File: config.mk
export PLATFORM = ihp-sg13g2
export DESIGN_NAME = clock_time_keeper
export DESIGN_NICKNAME = d
export VERILOG_FILES = /design/src/rtl/clock_pkg.sv /design/src/rtl/tick_prescaler.sv /design/src/rtl/clock_time_keeper.sv
export SDC_FILE = /design/constraint.sdc
export NUM_CORES = 1
export LEC_CHECK = 0
export BUFFER_PORTS_ARGS = -buffer_cell sg13g2_buf_2
export CAP_MARGIN = 20
export CORE_MARGIN = 20
export CORE_UTILIZATION = 45
export CTS_BUF_LIST = sg13g2_buf_4
export DETAILED_ROUTE_END_ITERATION = 10
export PLACE_DENSITY = 0.63
export SLEW_MARGIN = 10
export SYNTH_ARGS = -nofsm -noshare
export SYNTH_HDL_FRONTEND = slang
export SYNTH_SLANG_ARGS = --single-unit
File: constraint.sdc
create_clock -name clk -period 2.7 [get_ports clk]
set_input_delay 0.27 -clock clk [delete_from_list [all_inputs] [get_ports clk]]
set_output_delay 0.27 -clock clk [all_outputs]
set_load 0.03 [all_outputs]
File: src/rtl/clock_pkg.sv
// Shared constants, types and helpers for the Nixie clock time keeper.
package clock_pkg;

   localparam logic [5:0] MAX_SEC  = 6'd59;
   localparam logic [5:0] MAX_MIN  = 6'd59;
   localparam logic [4:0] MAX_HOUR = 5'd23;

   localparam logic [2:0] CURSOR_SEC  = 3'b001;
   localparam logic [2:0] CURSOR_MIN  = 3'b010;
   localparam logic [2:0] CURSOR_HOUR = 3'b100;

   typedef enum logic {ALM_IDLE, ALM_RINGING} alarm_state_t;

   typedef struct packed {
      logic [4:0] h;
      logic [5:0] m;
      logic [5:0] s;
   } tod_t;

   function automatic logic [4:0] hour_to_12h(input logic [4:0] h);
      if (h == 5'd0)       return 5'd12;
      else if (h > 5'd12)  return h - 5'd12;
      else                 return h;
   endfunction

   // Single-field step with wrap at both ends; never carries.
   function automatic logic [5:0] wrap_step(input logic [5:0] v, input logic [5:0] max,
                                            input logic inc);
      if (inc) return (v == max)  ? 6'd0 : v + 6'd1;
      else     return (v == 6'd0) ? max  : v - 6'd1;
   endfunction

endpackage

File: src/rtl/tick_prescaler.sv
// Divides clk down to a one-cycle tick every CLK_HZ enabled cycles.
module tick_prescaler #(
   parameter int CLK_HZ = 100_000_000
) (
   input  logic clk,
   input  logic rst_n,
   input  logic en,
   input  logic restart,
   output logic tick
);

   localparam int W = (CLK_HZ > 1) ? $clog2(CLK_HZ) : 1;
   localparam logic [W-1:0] LAST = W'(CLK_HZ - 1);

   logic [W-1:0] cnt;

   // A restart pulls the count back to 0, so no rollover can happen that cycle.
   assign tick = en && !restart && (cnt == LAST);

   always_ff @(posedge clk or negedge rst_n) begin
      if (!rst_n)       cnt <= '0;
      else if (restart) cnt <= '0;
      else if (en)      cnt <= (cnt == LAST) ? '0 : cnt + 1'b1;
   end

endmodule

File: src/rtl/clock_time_keeper.sv
// Time-of-day keeper: H:M:S counter with edits, bulk load, daily alarm and 12/24 h output.
module clock_time_keeper
   import clock_pkg::*;
#(
   parameter int CLK_HZ     = 100_000_000,
   parameter int ALARM_SECS = 60
) (
   input  logic       clk,
   input  logic       rst_n,
   input  logic       mode_24h,
   input  logic       run_en,
   input  logic [2:0] cursor,
   input  logic       up,
   input  logic       down,
   input  logic       clear,
   input  logic       load_valid,
   input  logic [4:0] load_h,
   input  logic [5:0] load_m,
   input  logic [5:0] load_s,
   input  logic       alarm_load,
   input  logic [4:0] alarm_h_in,
   input  logic [5:0] alarm_m_in,
   input  logic       alarm_en,
   input  logic       alarm_ack,
   output logic [4:0] hour,
   output logic [5:0] minute,
   output logic [5:0] second,
   output logic       pm,
   output logic       sec_tick,
   output logic       alarm_active
);

   localparam logic [7:0] ALARM_CNT = 8'(ALARM_SECS);

   tod_t         t, t_n;
   logic [4:0]   alarm_h;
   logic [5:0]   alarm_m;
   logic [7:0]   cd, cd_n;
   alarm_state_t state, state_n;
   logic         tick, load_ok, one_hot, edit, restart, advance, match;

   assign load_ok = load_valid && (load_h <= MAX_HOUR) && (load_m <= MAX_MIN) && (load_s <= MAX_SEC);
   assign one_hot = (cursor == CURSOR_SEC) || (cursor == CURSOR_MIN) || (cursor == CURSOR_HOUR);
   assign edit    = (up ^ down) && one_hot;
   assign restart = clear || load_ok;

   tick_prescaler #(.CLK_HZ(CLK_HZ)) u_pre (
      .clk(clk), .rst_n(rst_n), .en(run_en), .restart(restart), .tick(tick)
   );

   always_comb begin
      t_n     = t;
      advance = 1'b0;
      if (clear) begin
         t_n = '0;
      end else if (load_ok) begin
         t_n = '{h: load_h, m: load_m, s: load_s};
      end else if (edit) begin
         unique case (cursor)
            CURSOR_SEC:  t_n.s = wrap_step(t.s, MAX_SEC, up);
            CURSOR_MIN:  t_n.m = wrap_step(t.m, MAX_MIN, up);
            default:     t_n.h = 5'(wrap_step({1'b0, t.h}, {1'b0, MAX_HOUR}, up));
         endcase
      end else if (tick) begin
         advance = 1'b1;
         t_n.s   = wrap_step(t.s, MAX_SEC, 1'b1);
         if (t.s == MAX_SEC) begin
            t_n.m = wrap_step(t.m, MAX_MIN, 1'b1);
            if (t.m == MAX_MIN) t_n.h = (t.h == MAX_HOUR) ? 5'd0 : t.h + 5'd1;
         end
      end
   end

   // Only a natural advance can ring the alarm; edits landing on the alarm time stay silent.
   assign match = alarm_en && advance && (t_n == {alarm_h, alarm_m, 6'd0});

   always_comb begin
      state_n = state;
      cd_n    = cd;
      unique case (state)
         ALM_IDLE: begin
            if (match) begin
               state_n = ALM_RINGING;
               cd_n    = ALARM_CNT;
            end
         end
         ALM_RINGING: begin
            if (match) begin
               cd_n = ALARM_CNT;
            end else if (alarm_ack || !alarm_en) begin
               state_n = ALM_IDLE;
               cd_n    = 8'd0;
            end else if (tick) begin
               if (cd <= 8'd1) begin
                  state_n = ALM_IDLE;
                  cd_n    = 8'd0;
               end else begin
                  cd_n = cd - 8'd1;
               end
            end
         end
         default: state_n = ALM_IDLE;
      endcase
   end

   always_ff @(posedge clk or negedge rst_n) begin
      if (!rst_n) begin
         t        <= '0;
         alarm_h  <= '0;
         alarm_m  <= '0;
         cd       <= '0;
         state    <= ALM_IDLE;
         sec_tick <= 1'b0;
      end else begin
         t        <= t_n;
         cd       <= cd_n;
         state    <= state_n;
         sec_tick <= tick;
         if (alarm_load && (alarm_h_in <= MAX_HOUR) && (alarm_m_in <= MAX_MIN)) begin
            alarm_h <= alarm_h_in;
            alarm_m <= alarm_m_in;
         end
      end
   end

   assign hour         = mode_24h ? t.h : hour_to_12h(t.h);
   assign minute       = t.m;
   assign second       = t.s;
   assign pm           = (t.h >= 5'd12);
   assign alarm_active = (state == ALM_RINGING);

endmodule
Yosys cells after proc, flatten, opt, wreduce, memory -nomap -nowiden
Index checks and enable logic that the tools add are counted.
{"block": "op_classes", "add_sub_neg": 10, "n_mul": 0, "div_mod_pow": 0, "magnitude_cmp": 8, "n_eq_ne": 10, "shifts": 0, "mux": 41, "bitwise_logic": 2, "n_reduce_logical": 22}
{"cell": "$mux 27", "n": 3}
{"cell": "$mux 17", "n": 4}
{"cell": "$mux 6", "n": 8}
{"cell": "$mux 5", "n": 9}
{"cell": "$mux 8", "n": 5}
{"cell": "$add 27x1->27 const B", "n": 1}
{"cell": "$eq 27x27->1 const B", "n": 1}
{"cell": "$le 6x6->1 const B", "n": 3}
{"cell": "$eq 17x17->1", "n": 1}
{"cell": "$pmux 8 s2", "n": 1}
{"cell": "$add 6x1->6 const B", "n": 2}
{"cell": "$eq 6x6->1 const B", "n": 2}
{"cell": "$logic_not 6->1", "n": 2}
{"cell": "$sub 6x1->6 const B", "n": 2}
{"cell": "$mux 11", "n": 1}
{"cell": "$add 5x1->5 const B", "n": 2}
{"cell": "$le 5x5->1 const B", "n": 2}
{"cell": "$logic_and 1x1->1", "n": 10}
{"cell": "$mux 1", "n": 9}
{"cell": "$le 8x1->1 const B", "n": 1}
{"cell": "$sub 8x1->8 const B", "n": 1}
{"cell": "$eq 5x5->1 const B", "n": 1}
{"cell": "$ge 5x4->1 const B", "n": 1}
{"cell": "$gt 5x4->1 const B", "n": 1}
{"cell": "other kinds (16)", "n": 20}
{"block": "totals", "ff_bits": 65, "latchBits": 0, "ram_bits": 0, "romBits": 0, "in_bits": 42, "output_inout_bits": 20, "elab_cells": 102, "mem_count": 0}

Longest topological paths before layout
Gate-level depths: netlist of run 1.
{"block": "depth", "ltp_word": 16, "depth_mapped": 12, "ltp_nobuf": 9}

Cells and area by module
A second synthesis of run 1 with hierarchy kept.
{"block": "unflattened", "cells_unflattened": 684, "hier_area_um2": 9292.6}
{"mod": "clock_time_keeper", "n_inst": 1, "cells_each": 527, "area_per_inst_um2": 6698.0, "seq_area_each_um2": 1861.6}
{"mod": "tick_prescaler", "n_inst": 1, "cells_each": 157, "area_per_inst_um2": 2594.5, "seq_area_each_um2": 1322.7}

Worst setup path before layout of run 1
Ideal clock, no wire load.
{"block": "synth_path", "path_kind": "register -> register", "startpoint": "register u_pre.cnt[18]", "endpoint": "register state (netlist: alarm_active)", "setup_ps": 127, "arrival_time_ps": 1775, "required_time_ps": 2573, "slack_ps": 798, "path_stages_with_launch": 11, "path_buffers": 1, "cell_sequence": "dfrbpq_1 -> nand4_1 -> or4_1 -> nor4_2 -> a22oi_1 -> nor3_2 -> mux2_1 -> nand4_1 -> or4_1 -> buf_4 -> o21ai_1"}
{"block": "synth_between", "elab_chain_cells": 10, "word_cells_on_any_way": 18}
{"item": "from (decl)", "line": "tick_prescaler.sv:15", "rtl": "logic [W-1:0] cnt;"}
{"item": "from (signal assigned)", "line": "tick_prescaler.sv:23", "rtl": "else if (en) cnt <= (cnt == LAST) ? '0 : cnt + 1'b1;"}
{"item": "$eq 27x27->1 *", "line": "tick_prescaler.sv:18", "rtl": "assign tick = en && !restart && (cnt == LAST);"}
{"item": "$logic_and 1x1->1 *", "line": "tick_prescaler.sv:18"}
{"item": "$mux 17 / $mux 1 (equally long branches)", "line": "clock_time_keeper.sv:64", "rtl": "end else if (tick) begin"}
{"item": "$mux 17 / $mux 1 (equally long branches)", "line": "clock_time_keeper.sv:58", "rtl": "end else if (edit) begin"}
{"item": "$mux 17 / $mux 1 (equally long branches)", "line": "clock_time_keeper.sv:56", "rtl": "end else if (load_ok) begin"}
{"item": "$mux 17 / $mux 1 (equally long branches)", "line": "clock_time_keeper.sv:54", "rtl": "if (clear) begin"}
{"item": "$eq 17x17->1 / $logic_and 1x1->1 (equally long branches)", "line": "clock_time_keeper.sv:75", "rtl": "assign match = alarm_en && advance && (t_n == {alarm_h, alarm_m, 6'd0});"}
{"item": "$logic_and 1x1->1", "line": "clock_time_keeper.sv:75"}
{"item": "$mux 1 (on tied branches)", "line": "clock_time_keeper.sv:88, clock_time_keeper.sv:82"}
{"item": "$pmux 1 s2 *", "line": "clock_time_keeper.sv:80", "rtl": "unique case (state)"}
{"item": "named net state_n", "line": "clock_time_keeper.sv:39", "rtl": "alarm_state_t state, state_n;"}
{"item": "to (signal assigned)", "line": "clock_time_keeper.sv:117", "rtl": "state <= state_n;"}
{"item": "to (decl)", "line": "clock_time_keeper.sv:39"}
Mark *: on every way through the listed nets, which the timed path passes. The rest lies on a longest branch.
A chain may end at the register's enable or synchronous reset.

Worst setup path after layout of run 1
Same ends and word-level chain as after synthesis.

==> results of run 1 <==
power breakdown:
part | switching [mW] | total [mW] | internal (mW)
Combinational | 0.239 | 0.382 | 0.143
Sequential | 0.0369 | 1.39 | 1.35
Clock | 0.239 | 0.485 | 0.245
layout by cell type, fill, tap and decap left out, drive strengths merged:
master / Yosys / routed
nand2b: 22 / 22
or4: 7 / 7
nand3b: 7 / 7
a21o: 12 / 12
nand3: 26 / 26
mux2: 13 / 13
o21ai: 71 / 71
xor2: 14 / 14
and4: 12 / 12
or2: 7 / 7
and2: 10 / 10
nor2b: 10 / 10
nor2: 74 / 74
xnor2: 16 / 16
or3: 10 / 10
a21oi: 44 / 44
inv: 28 / 43
buf: 70 / 137
nor3: 30 / 30
nand2: 60 / 60
nor4: 21 / 21
a22oi: 14 / 14
nand4: 37 / 37
a221oi: 13 / 13
and3: 7 / 7
dfrbpq: 65 / 65
state kept, by name, indices dropped and copies added (netlist names):
name and cells:
sec_tick 1, alarm_m 6, cd 8, alarm_h 5
second 6, minute 6, alarm_active 1, t 5
u_pre.cnt 27
layout make-up:
cell class	count	area [um^2]
flip-flops and latches	65	3184
fillers	1208	10010
repair buffers	120	981.6
multi-input cells	537	5414
clock buffers	17	246.8
inverters	28	152.4
clock inverters	15	81.65
metrics by stage:
stage / hold WS (ns) / setup WS [ns] / std cells / util / area (um^2)
after global placement: 0.2751 / 0.3364 / 750 / 0.4849 / 9732
after detailed placement: 0.2805 / 0.3028 / 750 / 0.4849 / 9732
after CTS: 0.1501 / 0.3446 / 782 / 0.5012 / 10060
final: 0.1716 / 0.3065 / 782 / 0.5012 / 10060
after floorplan: 0.2556 / 0.7980 / 700 / - / 9312
after global routing: 0.1325 / 0.1097 / 782 / 0.5012 / 10060
metal layers:
| metal | track usage | vias up | part of all wire |
|---|---|---|---|
| Metal1 | - | 2686 | - |
| Metal2 | 0.2155 | 2583 | 0.49 |
| Metal3 | 0.1407 | 224 | 0.45 |
| Metal4 | 0.008600 | 0 | 0.058 |
| Metal5 | 0 | - | 0 |
worst register-to-register path, stage delays in order, from the launching register on:
cell and delay [ns]:
dfrbpq_1 0.24, nand4_1 0.26, nor4_2 0.30, nand3_1 0.27, o21ai_1 0.16, a221oi_1 0.16
a221oi_1 0.20, nand4_1 0.22, or4_1 0.33, o21ai_1 0.11
worst paths after layout:
kind	start	to	slack (ns)
max	u_pre.cnt[18]$_DFFE_PN0P_	alarm_active$_DFF_PN0_	0.31
max reg2reg	u_pre.cnt[18]$_DFFE_PN0P_	alarm_active$_DFF_PN0_	0.31
min reg2reg	cd[7]$_DFFE_PN0P_	cd[7]$_DFFE_PN0P_	0.29
min	alarm_m_in[1]	alarm_m[1]$_DFFE_PN0P_	0.17
min in group asynchronous	rst_n	alarm_active$_DFF_PN0_	0.24
max in group asynchronous	rst_n	u_pre.cnt[1]$_DFFE_PN0P_	1.80
cells by family after synthesis:
group / share of synthesized area
AOI/OAI and AO/OA: 0.1650
buffers and inverters: 0.07658
xor gates and xnor gates: 0.04677
DFF: 0.3420
and+or+nand+nor: 0.3443
muxes: 0.02533
==> impl_metrics.ini, run 1 <==
[route]
wl_metal3_um = 10030
routedLengthmetal2_um = 10900
route.vias.total = 5493
vias_per_cell = 7.024
ant_nets = 0
dr.pass1.iters = 5
drc = 0
drt_first_iter_violations = 382
wl_um = 22230
dr_wl_metal4_um = 1292
wire_per_inst_um = 28.42

[placement]
place_congestion = 0.5212
port_buffers = 61
dp_hpwl_um = 18250

[flow_run]
drv_cap = 0

[die]
pin_count = 62
die_h_um = 183.8
fp.dieW_um = 183.8
tap-cell-count = 0
rows = 37
die-area_um2 = 33800
start_util = 0.4639
fp.coreArea_um2 = 20070

[worst_setup_path]
critPathKind = register to register
crit_fanout = 6
worstPathArrival_ns = 2.54
path_depth = 9
cp_cell_sequence = nand4_1 > nor4_2 > nand3_1 > o21ai_1 > a221oi_1 > a221oi_1 > nand4_1 > or4_1 > o21ai_1
cp.buffers_inverters = 0
rr_worst_depth = 9
worst_setup_path_end_kind = register
path_delay_family = simple AND/OR/NAND/NOR gates
start_kind = register
crit_required_ns = 2.84
cpPeakStageDelay_ns = 0.33
cpMaxStageDelayCell = or4_1

[worst_hold_path]
hp-class = input port to register
hold_path_depth = 2

[global_routing]
track_usage = 0.08879
grt_pass1_wl_um = 34370
grt_pass1_vias = 5265
antenna_found_initial = 0
grt_start_max_net_pins = 17
gr-total-overflow = 0

[cts]
cts_resized = 0
cts_tree = built
cts_hold_buf = 0
cts.sinks = 65
h-tree-depth = 4
clkTransAtPathRegs_ns = 0.05
clk_path_buf_depth = 2
numCtsBuffers = 17
postCtsSetupRepairBufs = 0
clk_latency_ns = 0.29
clockRootBuffer = buf_4

[sta]
post-route-min-period_ns = 2.393
worstMarginPinSlew_ns = 0.4334
fmax_ghz = 0.4178
fanout_violations = 1
setup_violations = 0
skew_ns = 0.008558
hold_viol = 0
drv_slew = 0
rsz0062_at_grt = no
tns_ns = 0
maxSlewHeadroom = 0.8272
fin_crit_sh = 0.8865

[logic_synthesis]
yosys-top-cells-count = 74 x nor2_1, 71 x o21ai_1, 65 x dfrbpq_1
synth_area_um2 = 9312
syn_avg_cell_area_um2 = 13.30
synthCells = 700
netlist.area_leader.share = 0.3420
synth_most_common_cell = nor2_1
seq_area_frac_synth = 0.3420
yosysWarnings = 1
synth_top_area_cell = dfrbpq_1
ys.flop_type = dfrbpq_1
ys_top_cells_by_area = dfrbpq_1 34%, o21ai_1 6.9%, nor2_1 5.8%
synth_seq_cells = 65
ys_types = 31
synth_nets = 742

[outcome]
outcome = finished with violations
violations = max-fanout violations

[final_layout]
n_antenna_cell = 0
drive_above_1_share = 0.1087
syn2layout_area_growth_pct = 8.047
final_nets = 811

[pwr]
cellLeakagePower_nw = 658.5
finalPower_mw = 2.255
ir_worst_vdd_v = 0.004070
power_density_nw_per_um2 = 224.2
Note: power is estimated with default switching activity, not from simulation.
==> run 2: changes to the inputs <==
--- a/config.mk
+++ b/config.mk
@@ -9,7 +9,7 @@
 export CAP_MARGIN = 20
 export CORE_MARGIN = 20
 export CORE_UTILIZATION = 45
-export CTS_BUF_LIST = sg13g2_buf_4
+export CTS_BUF_LIST = sg13g2_buf_4 sg13g2_buf_8 sg13g2_buf_16
 export DETAILED_ROUTE_END_ITERATION = 10
 export PLACE_DENSITY = 0.63
 export SLEW_MARGIN = 10
==> run 2 against run 1 <==
  * The flow still finishes with violations (max-fanout violations)
  * First-iteration DRC count is 14% higher
  * Worst hold slack worse by 0.0052 ns
  * Via count is 0.36% lower
  * Routed wire length is 0.94% higher
  * Clock skew hardly changed
  * Combinational power hardly changed
  * Worst setup slack better by 0.027 ns
  * Die area stayed put
  * Core utilization is 2.5 points higher
  * Maximum frequency is 1.2% higher
  * Register-to-register slack better by 0.03 ns
  * Clock power grew to 2.6 times the previous value
  * Critical endpoint unchanged
==> impl_metrics.ini, run 2 (synthesis gave the netlist of run 1 again) <==
[worst_setup_path]
start_kind = register
crit_required_ns = 2.85
worst_setup_path_end_kind = register
cp.buffers_inverters = 0
cp_cell_sequence = nand4_1 > nor4_2 > nand3_1 > o21ai_1 > a221oi_1 > a221oi_1 > nand4_1 > or4_1 > o21ai_1
path_delay_family = simple AND/OR/NAND/NOR gates
cpMaxStageDelayCell = or4_1
crit_fanout = 6
cpPeakStageDelay_ns = 0.33
critPathKind = register to register
worstPathArrival_ns = 2.52

[final_layout]
regMostFlops = u_pre.cnt
drive_above_1_share = 0.1087
n_antenna_cell = 0
largest_register_ffs = 27
fill_cells = 1158
utilization = 0.5263
final_cells = 782
final_common_cell = nor2_1
final_cell_mix = 74 x nor2_1, 71 x o21ai_1, 65 x dfrbpq_1
largestRegisters = u_pre.cnt (27), cd (8)
final_nets = 811
syn2layout_area_growth_pct = 13.44

[cts]
cts_tree = built
numCtsBuffers = 17
postCtsSetupRepairBufs = 0
clkTransAtPathRegs_ns = 0.03
cts_resized = 0
clockRootBuffer = buf_8
h-tree-depth = 4
clk_latency_ns = 0.29
cts_hold_buf = 0
clk_path_buf_depth = 2
cts.sinks = 65

[sta]
setup_violations = 0
worstMarginPinSlew_ns = 0.4406
fanout_violations = 1
drv_slew = 0
tns_ns = 0
hold_viol = 0
skew_ns = 0.008225
rsz0062_at_grt = no
fin_crit_sh = 0.8764
fmax_ghz = 0.4226
maxSlewHeadroom = 0.8243
post-route-min-period_ns = 2.366
setup_ws_ns = 0.3338

[route]
drt_first_iter_violations = 435
wl_metal3_um = 10060
ant_nets = 0
route.vias.total = 5473
wire_per_inst_um = 28.69
routedLengthmetal2_um = 11330
dr_wl_metal4_um = 1042
wl_um = 22440
dr.pass1.iters = 4
drc = 0
vias_per_cell = 6.999

[placement]
place_congestion = 0.5212
dp_hpwl_um = 18250
post-place-ws_ns = 0.3028
placed_cells = 750
port_buffers = 61

[die]
start_util = 0.4639
tap-cell-count = 0
fp.dieW_um = 183.8
die-area_um2 = 33800
fp.coreArea_um2 = 20070
pin_count = 62
rows = 37
die_h_um = 183.8

[outcome]
outcome = finished with violations
violations = max-fanout violations

[global_routing]
antenna_found_initial = 0
track_usage = 0.08919
grt_pass1_wl_um = 34550
grt_pass1_vias = 5267
gr-total-overflow = 0
grt_start_max_net_pins = 17

[pwr]
power_density_nw_per_um2 = 287.0
cellLeakagePower_nw = 646.4
ir_worst_vdd_v = 0.006879

[worst_hold_path]
hp-class = input port to register

[flow_run]
drv_cap = 0
==> run 2: worst register-to-register path, delay by kind of cell (launching register included) <==
family / cells / stage delay, ns
AND/OR/NAND/NOR: 5 / 1.37
AO/OA/AOI/OAI: 4 / 0.61
flip-flops: 1 / 0.23
==> run 2: through the flow <==
| stage | instance area [um^2] | power (mW) | hold WS [ns] |
|---|---|---|---|
| 3_5_place_dp | 9732 | 1.779 | 0.2805 |
| 6_report | 10560 | 3.032 | 0.1664 |
| 5_1_grt | 10560 | 3.131 | 0.1393 |
| 3_3_place_gp | 9732 | 1.775 | 0.2751 |
| 4_1_cts | 10560 | 3.048 | 0.1368 |
| 2_1_floorplan | 9312 | 1.651 | 0.2556 |
==> run 2: worst paths after layout <==
check	from	to	slack [ns]	depth (start not counted)
min in group asynchronous	rst_n	alarm_active$_DFF_PN0_	0.22	1
hold / removal	load_h[2]	t[14]$_DFF_PN0_	0.17	3
setup / recovery	u_pre.cnt[18]$_DFFE_PN0P_	alarm_active$_DFF_PN0_	0.33	9
hold reg to reg	cd[7]$_DFFE_PN0P_	cd[7]$_DFFE_PN0P_	0.28	2
max in group asynchronous	rst_n	u_pre.cnt[6]$_DFFE_PN0P_	1.81	4
setup reg to reg	u_pre.cnt[18]$_DFFE_PN0P_	alarm_active$_DFF_PN0_	0.33	9
==> run 2: layout make-up <==
| type | instances | area, um^2 | area share |
|---|---|---|---|
| multi-input combinational | 537 | 5414 | 0.5125 |
| sequential | 65 | 3184 | 0.3014 |
| timing repair buffer | 120 | 981.6 | 0.09292 |
| clock buffer | 17 | 749.3 | 0.07094 |
| inverter | 28 | 152.4 | 0.01443 |
| clock inverter | 15 | 81.65 | 0.007729 |
==> run 2: power breakdown <==
part,total (mW),internal [mW],switching (mW)
registers,1.39,1.36,0.0373
logic,0.384,0.143,0.242
clock network,1.25,0.902,0.352
total,3.03,2.40,0.631
==> run 2: routing by layer <==
metal	share of wire	vias to the layer above	track usage
Metal1	-	2684	-
Metal2	0.51	2585	0.2212
Metal3	0.45	202	0.1403
Metal4	0.046	2	0.005375
Metal5	0.000045	-	0
==> run 3: changes to the inputs <==
--- a/config.mk
+++ b/config.mk
@@ -12,7 +12,9 @@
 export CTS_BUF_LIST = sg13g2_buf_4 sg13g2_buf_8 sg13g2_buf_16
 export DETAILED_ROUTE_END_ITERATION = 10
 export PLACE_DENSITY = 0.63
+export RECOVER_POWER = 100
 export SLEW_MARGIN = 10
 export SYNTH_ARGS = -nofsm -noshare
 export SYNTH_HDL_FRONTEND = slang
+export SYNTH_HIERARCHICAL = 1
 export SYNTH_SLANG_ARGS = --single-unit
==> run 3 against run 2 <==
  * The flow still finishes with violations (max-fanout violations)
  * Core utilization rose by 0.83 points
  * Via count fell by 1.6%
  * Global-route usage fell by 0.30 points
  * Largest cell class unchanged
  * First-iteration DRC count fell by 22%
  * Critical endpoint is now cd[5]$_DFFE_PN0P_
  * Final area rose by 1.6%
  * Maximum frequency fell by 8.0%
  * Register-to-register slack got worse by 0.21 ns
  * Combinational power rose by 7.6%
  * Power rose by 1.4%
  * Largest power group unchanged
==> impl_metrics.ini, run 3 <==
[outcome]
outcome = finished with violations
violations = max-fanout violations

[die]
tap-cell-count = 0
die_h_um = 183.7
pin_count = 62
fp.coreArea_um2 = 20070
die-area_um2 = 33750
start_util = 0.4630
fp.dieW_um = 183.7
rows = 37

[global_routing]
grt_start_max_net_pins = 17
grt_pass1_vias = 5196
grt_pass1_wl_um = 33590
antenna_found_initial = 0
track_usage = 0.08618
gr-total-overflow = 0

[worst_hold_path]
hp-start = alarm_h_in[1]
min_to = alarm_h[1]$_DFFE_PN0P_
hp-class = input port to register
hold_path_depth = 2

[logic_synthesis]
ys_top_cells_by_area = dfrbpq_1 34%, o21ai_1 5.4%, nor2_1 5.2%
synthCells = 684
yosys.area_share.simple = 0.3296
synth_top_area_cell = dfrbpq_1
synth_nets = 726
synth-compound-area-share = 0.1464
ys.flop_type = dfrbpq_1
yosysWarnings = 4
synth_most_common_cell = nor2_1
netlist.area_leader.share = 0.3427
seq_area_frac_synth = 0.3427
synth_area_um2 = 9293
synthMuxAreaShare = 0.04120
syn_avg_cell_area_um2 = 13.59
ys_types = 34
synth_comb_area_leader = simple AND/OR/NAND/NOR gates
yosys-top-cells-count = 66 x nor2_1, 65 x dfrbpq_1, 55 x o21ai_1
synth_seq_cells = 65
synth_xor_area_frac = 0.04998

[final_layout]
final_design_area_no_fill_um2 = 10730
regMostFlops = u_pre/cnt
drive_above_1_share = 0.09838
final_nets = 832
largestRegisters = u_pre/cnt (27), cd (8)
largest_register_ffs = 27
final_cell_mix = 105 x buf_1, 66 x nor2_1, 65 x dfrbpq_1
syn2layout_area_growth_pct = 15.46
fill_cells = 1174
final_common_cell = buf_1
multi_input_area_um2 = 5311
n_antenna_cell = 0
seq_area_um2 = 3184
utilization = 0.5346

[worst_setup_path]
critPathKind = register to register
crit_fanout = 7
worstPathArrival_ns = 2.74
cp.buffers_inverters = 3
regToRegSetupSlack_ns = 0.13
path_delay_family = simple AND/OR/NAND/NOR gates
cpMaxStageDelayCell = and3_1
reg2reg_to = cd[5]$_DFFE_PN0P_
rr_worst_depth = 16
cp_cell_sequence = nand4_1 > nor3_2 > nand3_1 > buf_4 > nor3_2 > nor2b_2 > and3_1 > nand3_1 > mux2_1 > a22oi_1 > mux2_1 > or4_1 > or4_1 > buf_4 > buf_1 > nand2_1
cpPeakStageDelay_ns = 0.21
crit_required_ns = 2.87
start_kind = register
crit-reg2reg-launch = u_pre/cnt[2]$_DFFE_PN0P_
worst_setup_path_end_kind = register

[placement]
port_buffers = 61
place_area_um2 = 9863
dp_hpwl_um = 17060
place_congestion = 0.5276
post-place-ws_ns = -0.03719

[cts]
clk_path_buf_depth = 2
cts.sinks = 65
numCtsBuffers = 17
clkTransAtPathRegs_ns = 0.03
clockRootBuffer = buf_8
cts_tree = built
clk_latency_ns = 0.29
h-tree-depth = 4

[sta]
hold_ws_ns = 0.1728
fmax_ghz = 0.3886
hold_viol = 0
skew_ns = 0.004939
fin_crit_sh = 0.9530
fanout_violations = 1
post-route-min-period_ns = 2.573
maxSlewHeadroom = 0.8270
setup_violations = 0
setup_ws_ns = 0.1268
tns_ns = 0
worstMarginPinSlew_ns = 0.4337
drv_slew = 0

[route]
dr.pass1.iters = 4
wl_metal3_um = 9470
route.vias.total = 5386
ant_nets = 0
drt_first_iter_violations = 339
dr_wl_metal4_um = 1338
drc = 0
wire_per_inst_um = 26.52
wl_um = 21300
vias_per_cell = 6.707
routedLengthmetal2_um = 10480

[flow_run]
drv_cap = 0

[pwr]
seqPwrFrac = 0.453
power_density_nw_per_um2 = 286.6
power_switching_mw = 0.6596
intPower_mw = 2.415
p_comb_frac = 0.134
cellLeakagePower_nw = 637.3
clock_power_share = 0.413
ir_worst_vdd_v = 0.007462
swShare = 0.2145
-- run 3: cell count changes in the layout (fill, tap and decap cells not counted), moves of 7 or more --
cell	before	now
buf_1	59	105
o21ai_1	71	55
nand2_1	60	51
mux2_1	13	20
nor2b_1	10	18
and2_1	10	17
nand3_1	26	41
nand4_1	37	30
nor2_1	74	66
a22oi_1	14	21
buf_2	61	47
nand2b_1	22	8
-- run 3: worst max path at each step --
stage,endpoint,cells after the start,slack [ns],startpoint
2_1_floorplan,cd[7]$_DFFE_PN0P_,19,0.01,load_s[3]
3_3_place_gp,cd[3]$_DFFE_PN0P_,16,0.01,load_s[3]
3_5_place_dp,cd[5]$_DFFE_PN0P_,16,-0.04,load_s[5]
4_1_cts,cd[5]$_DFFE_PN0P_,15,0.008,u_pre/cnt[5]$_DFFE_PN0P_
5_1_grt,cd[5]$_DFFE_PN0P_,17,-0.01,u_pre/cnt[1]$_DFFE_PN0P_
6_report,cd[5]$_DFFE_PN0P_,16,0.13,u_pre/cnt[2]$_DFFE_PN0P_
-- run 3: cells by family (layout without fill, tap and decap cells) --
group,Yosys count,after routing
muxes,21,21
AOI/OAI and AO/OA,135,135
DFF,65,65
and+or+nand+nor,330,330
xor gates and xnor gates,32,32
buffers and inverters,101,220
-- run 3: area by class of cell --
cell class	instances	share of cell area
multi-input cells	518	0.4949
flip-flops and latches	65	0.2968
repair buffers	154	0.1135
clock buffers	17	0.06983
inverters	34	0.01742
clock inverters	15	0.007609
-- run 3: routing by layer --
| metal | track usage | part of all wire | vias up |
|---|---|---|---|
| Metal5 | 0 | 0.00047 | - |
| Metal4 | 0.002822 | 0.063 | 4 |
| Metal3 | 0.1347 | 0.44 | 235 |
| Metal2 | 0.2173 | 0.49 | 2453 |
| Metal1 | - | - | 2694 |
-- run 3: timing repair --
action	CTS	global route
hold endpoints to repair	0	0
setup buffers	0	4
hold buffers	0	0
resized for setup	0	4
endpoints found under the setup margin	0	9
-- run 3: power groups by stage --
stage | Sequential (mW) | Combinational, mW | Clock (mW)
6_report | 1.39 | 0.413 | 1.27
5_1_grt | 1.40 | 0.454 | 1.33
4_1_cts | 1.39 | 0.413 | 1.28
3_5_place_dp | 1.40 | 0.411 | 0
3_3_place_gp | 1.40 | 0.407 | 0
2_1_floorplan | 1.38 | 0.299 | 0
-- run 3: per-stage QoR --
stage | total power, mW | std cells
floorplan | 1.683 | 684
finish | 3.075 | 803
global placement | 1.811 | 767
global route | 3.179 | 803
CTS | 3.091 | 799
detailed placement | 1.815 | 767
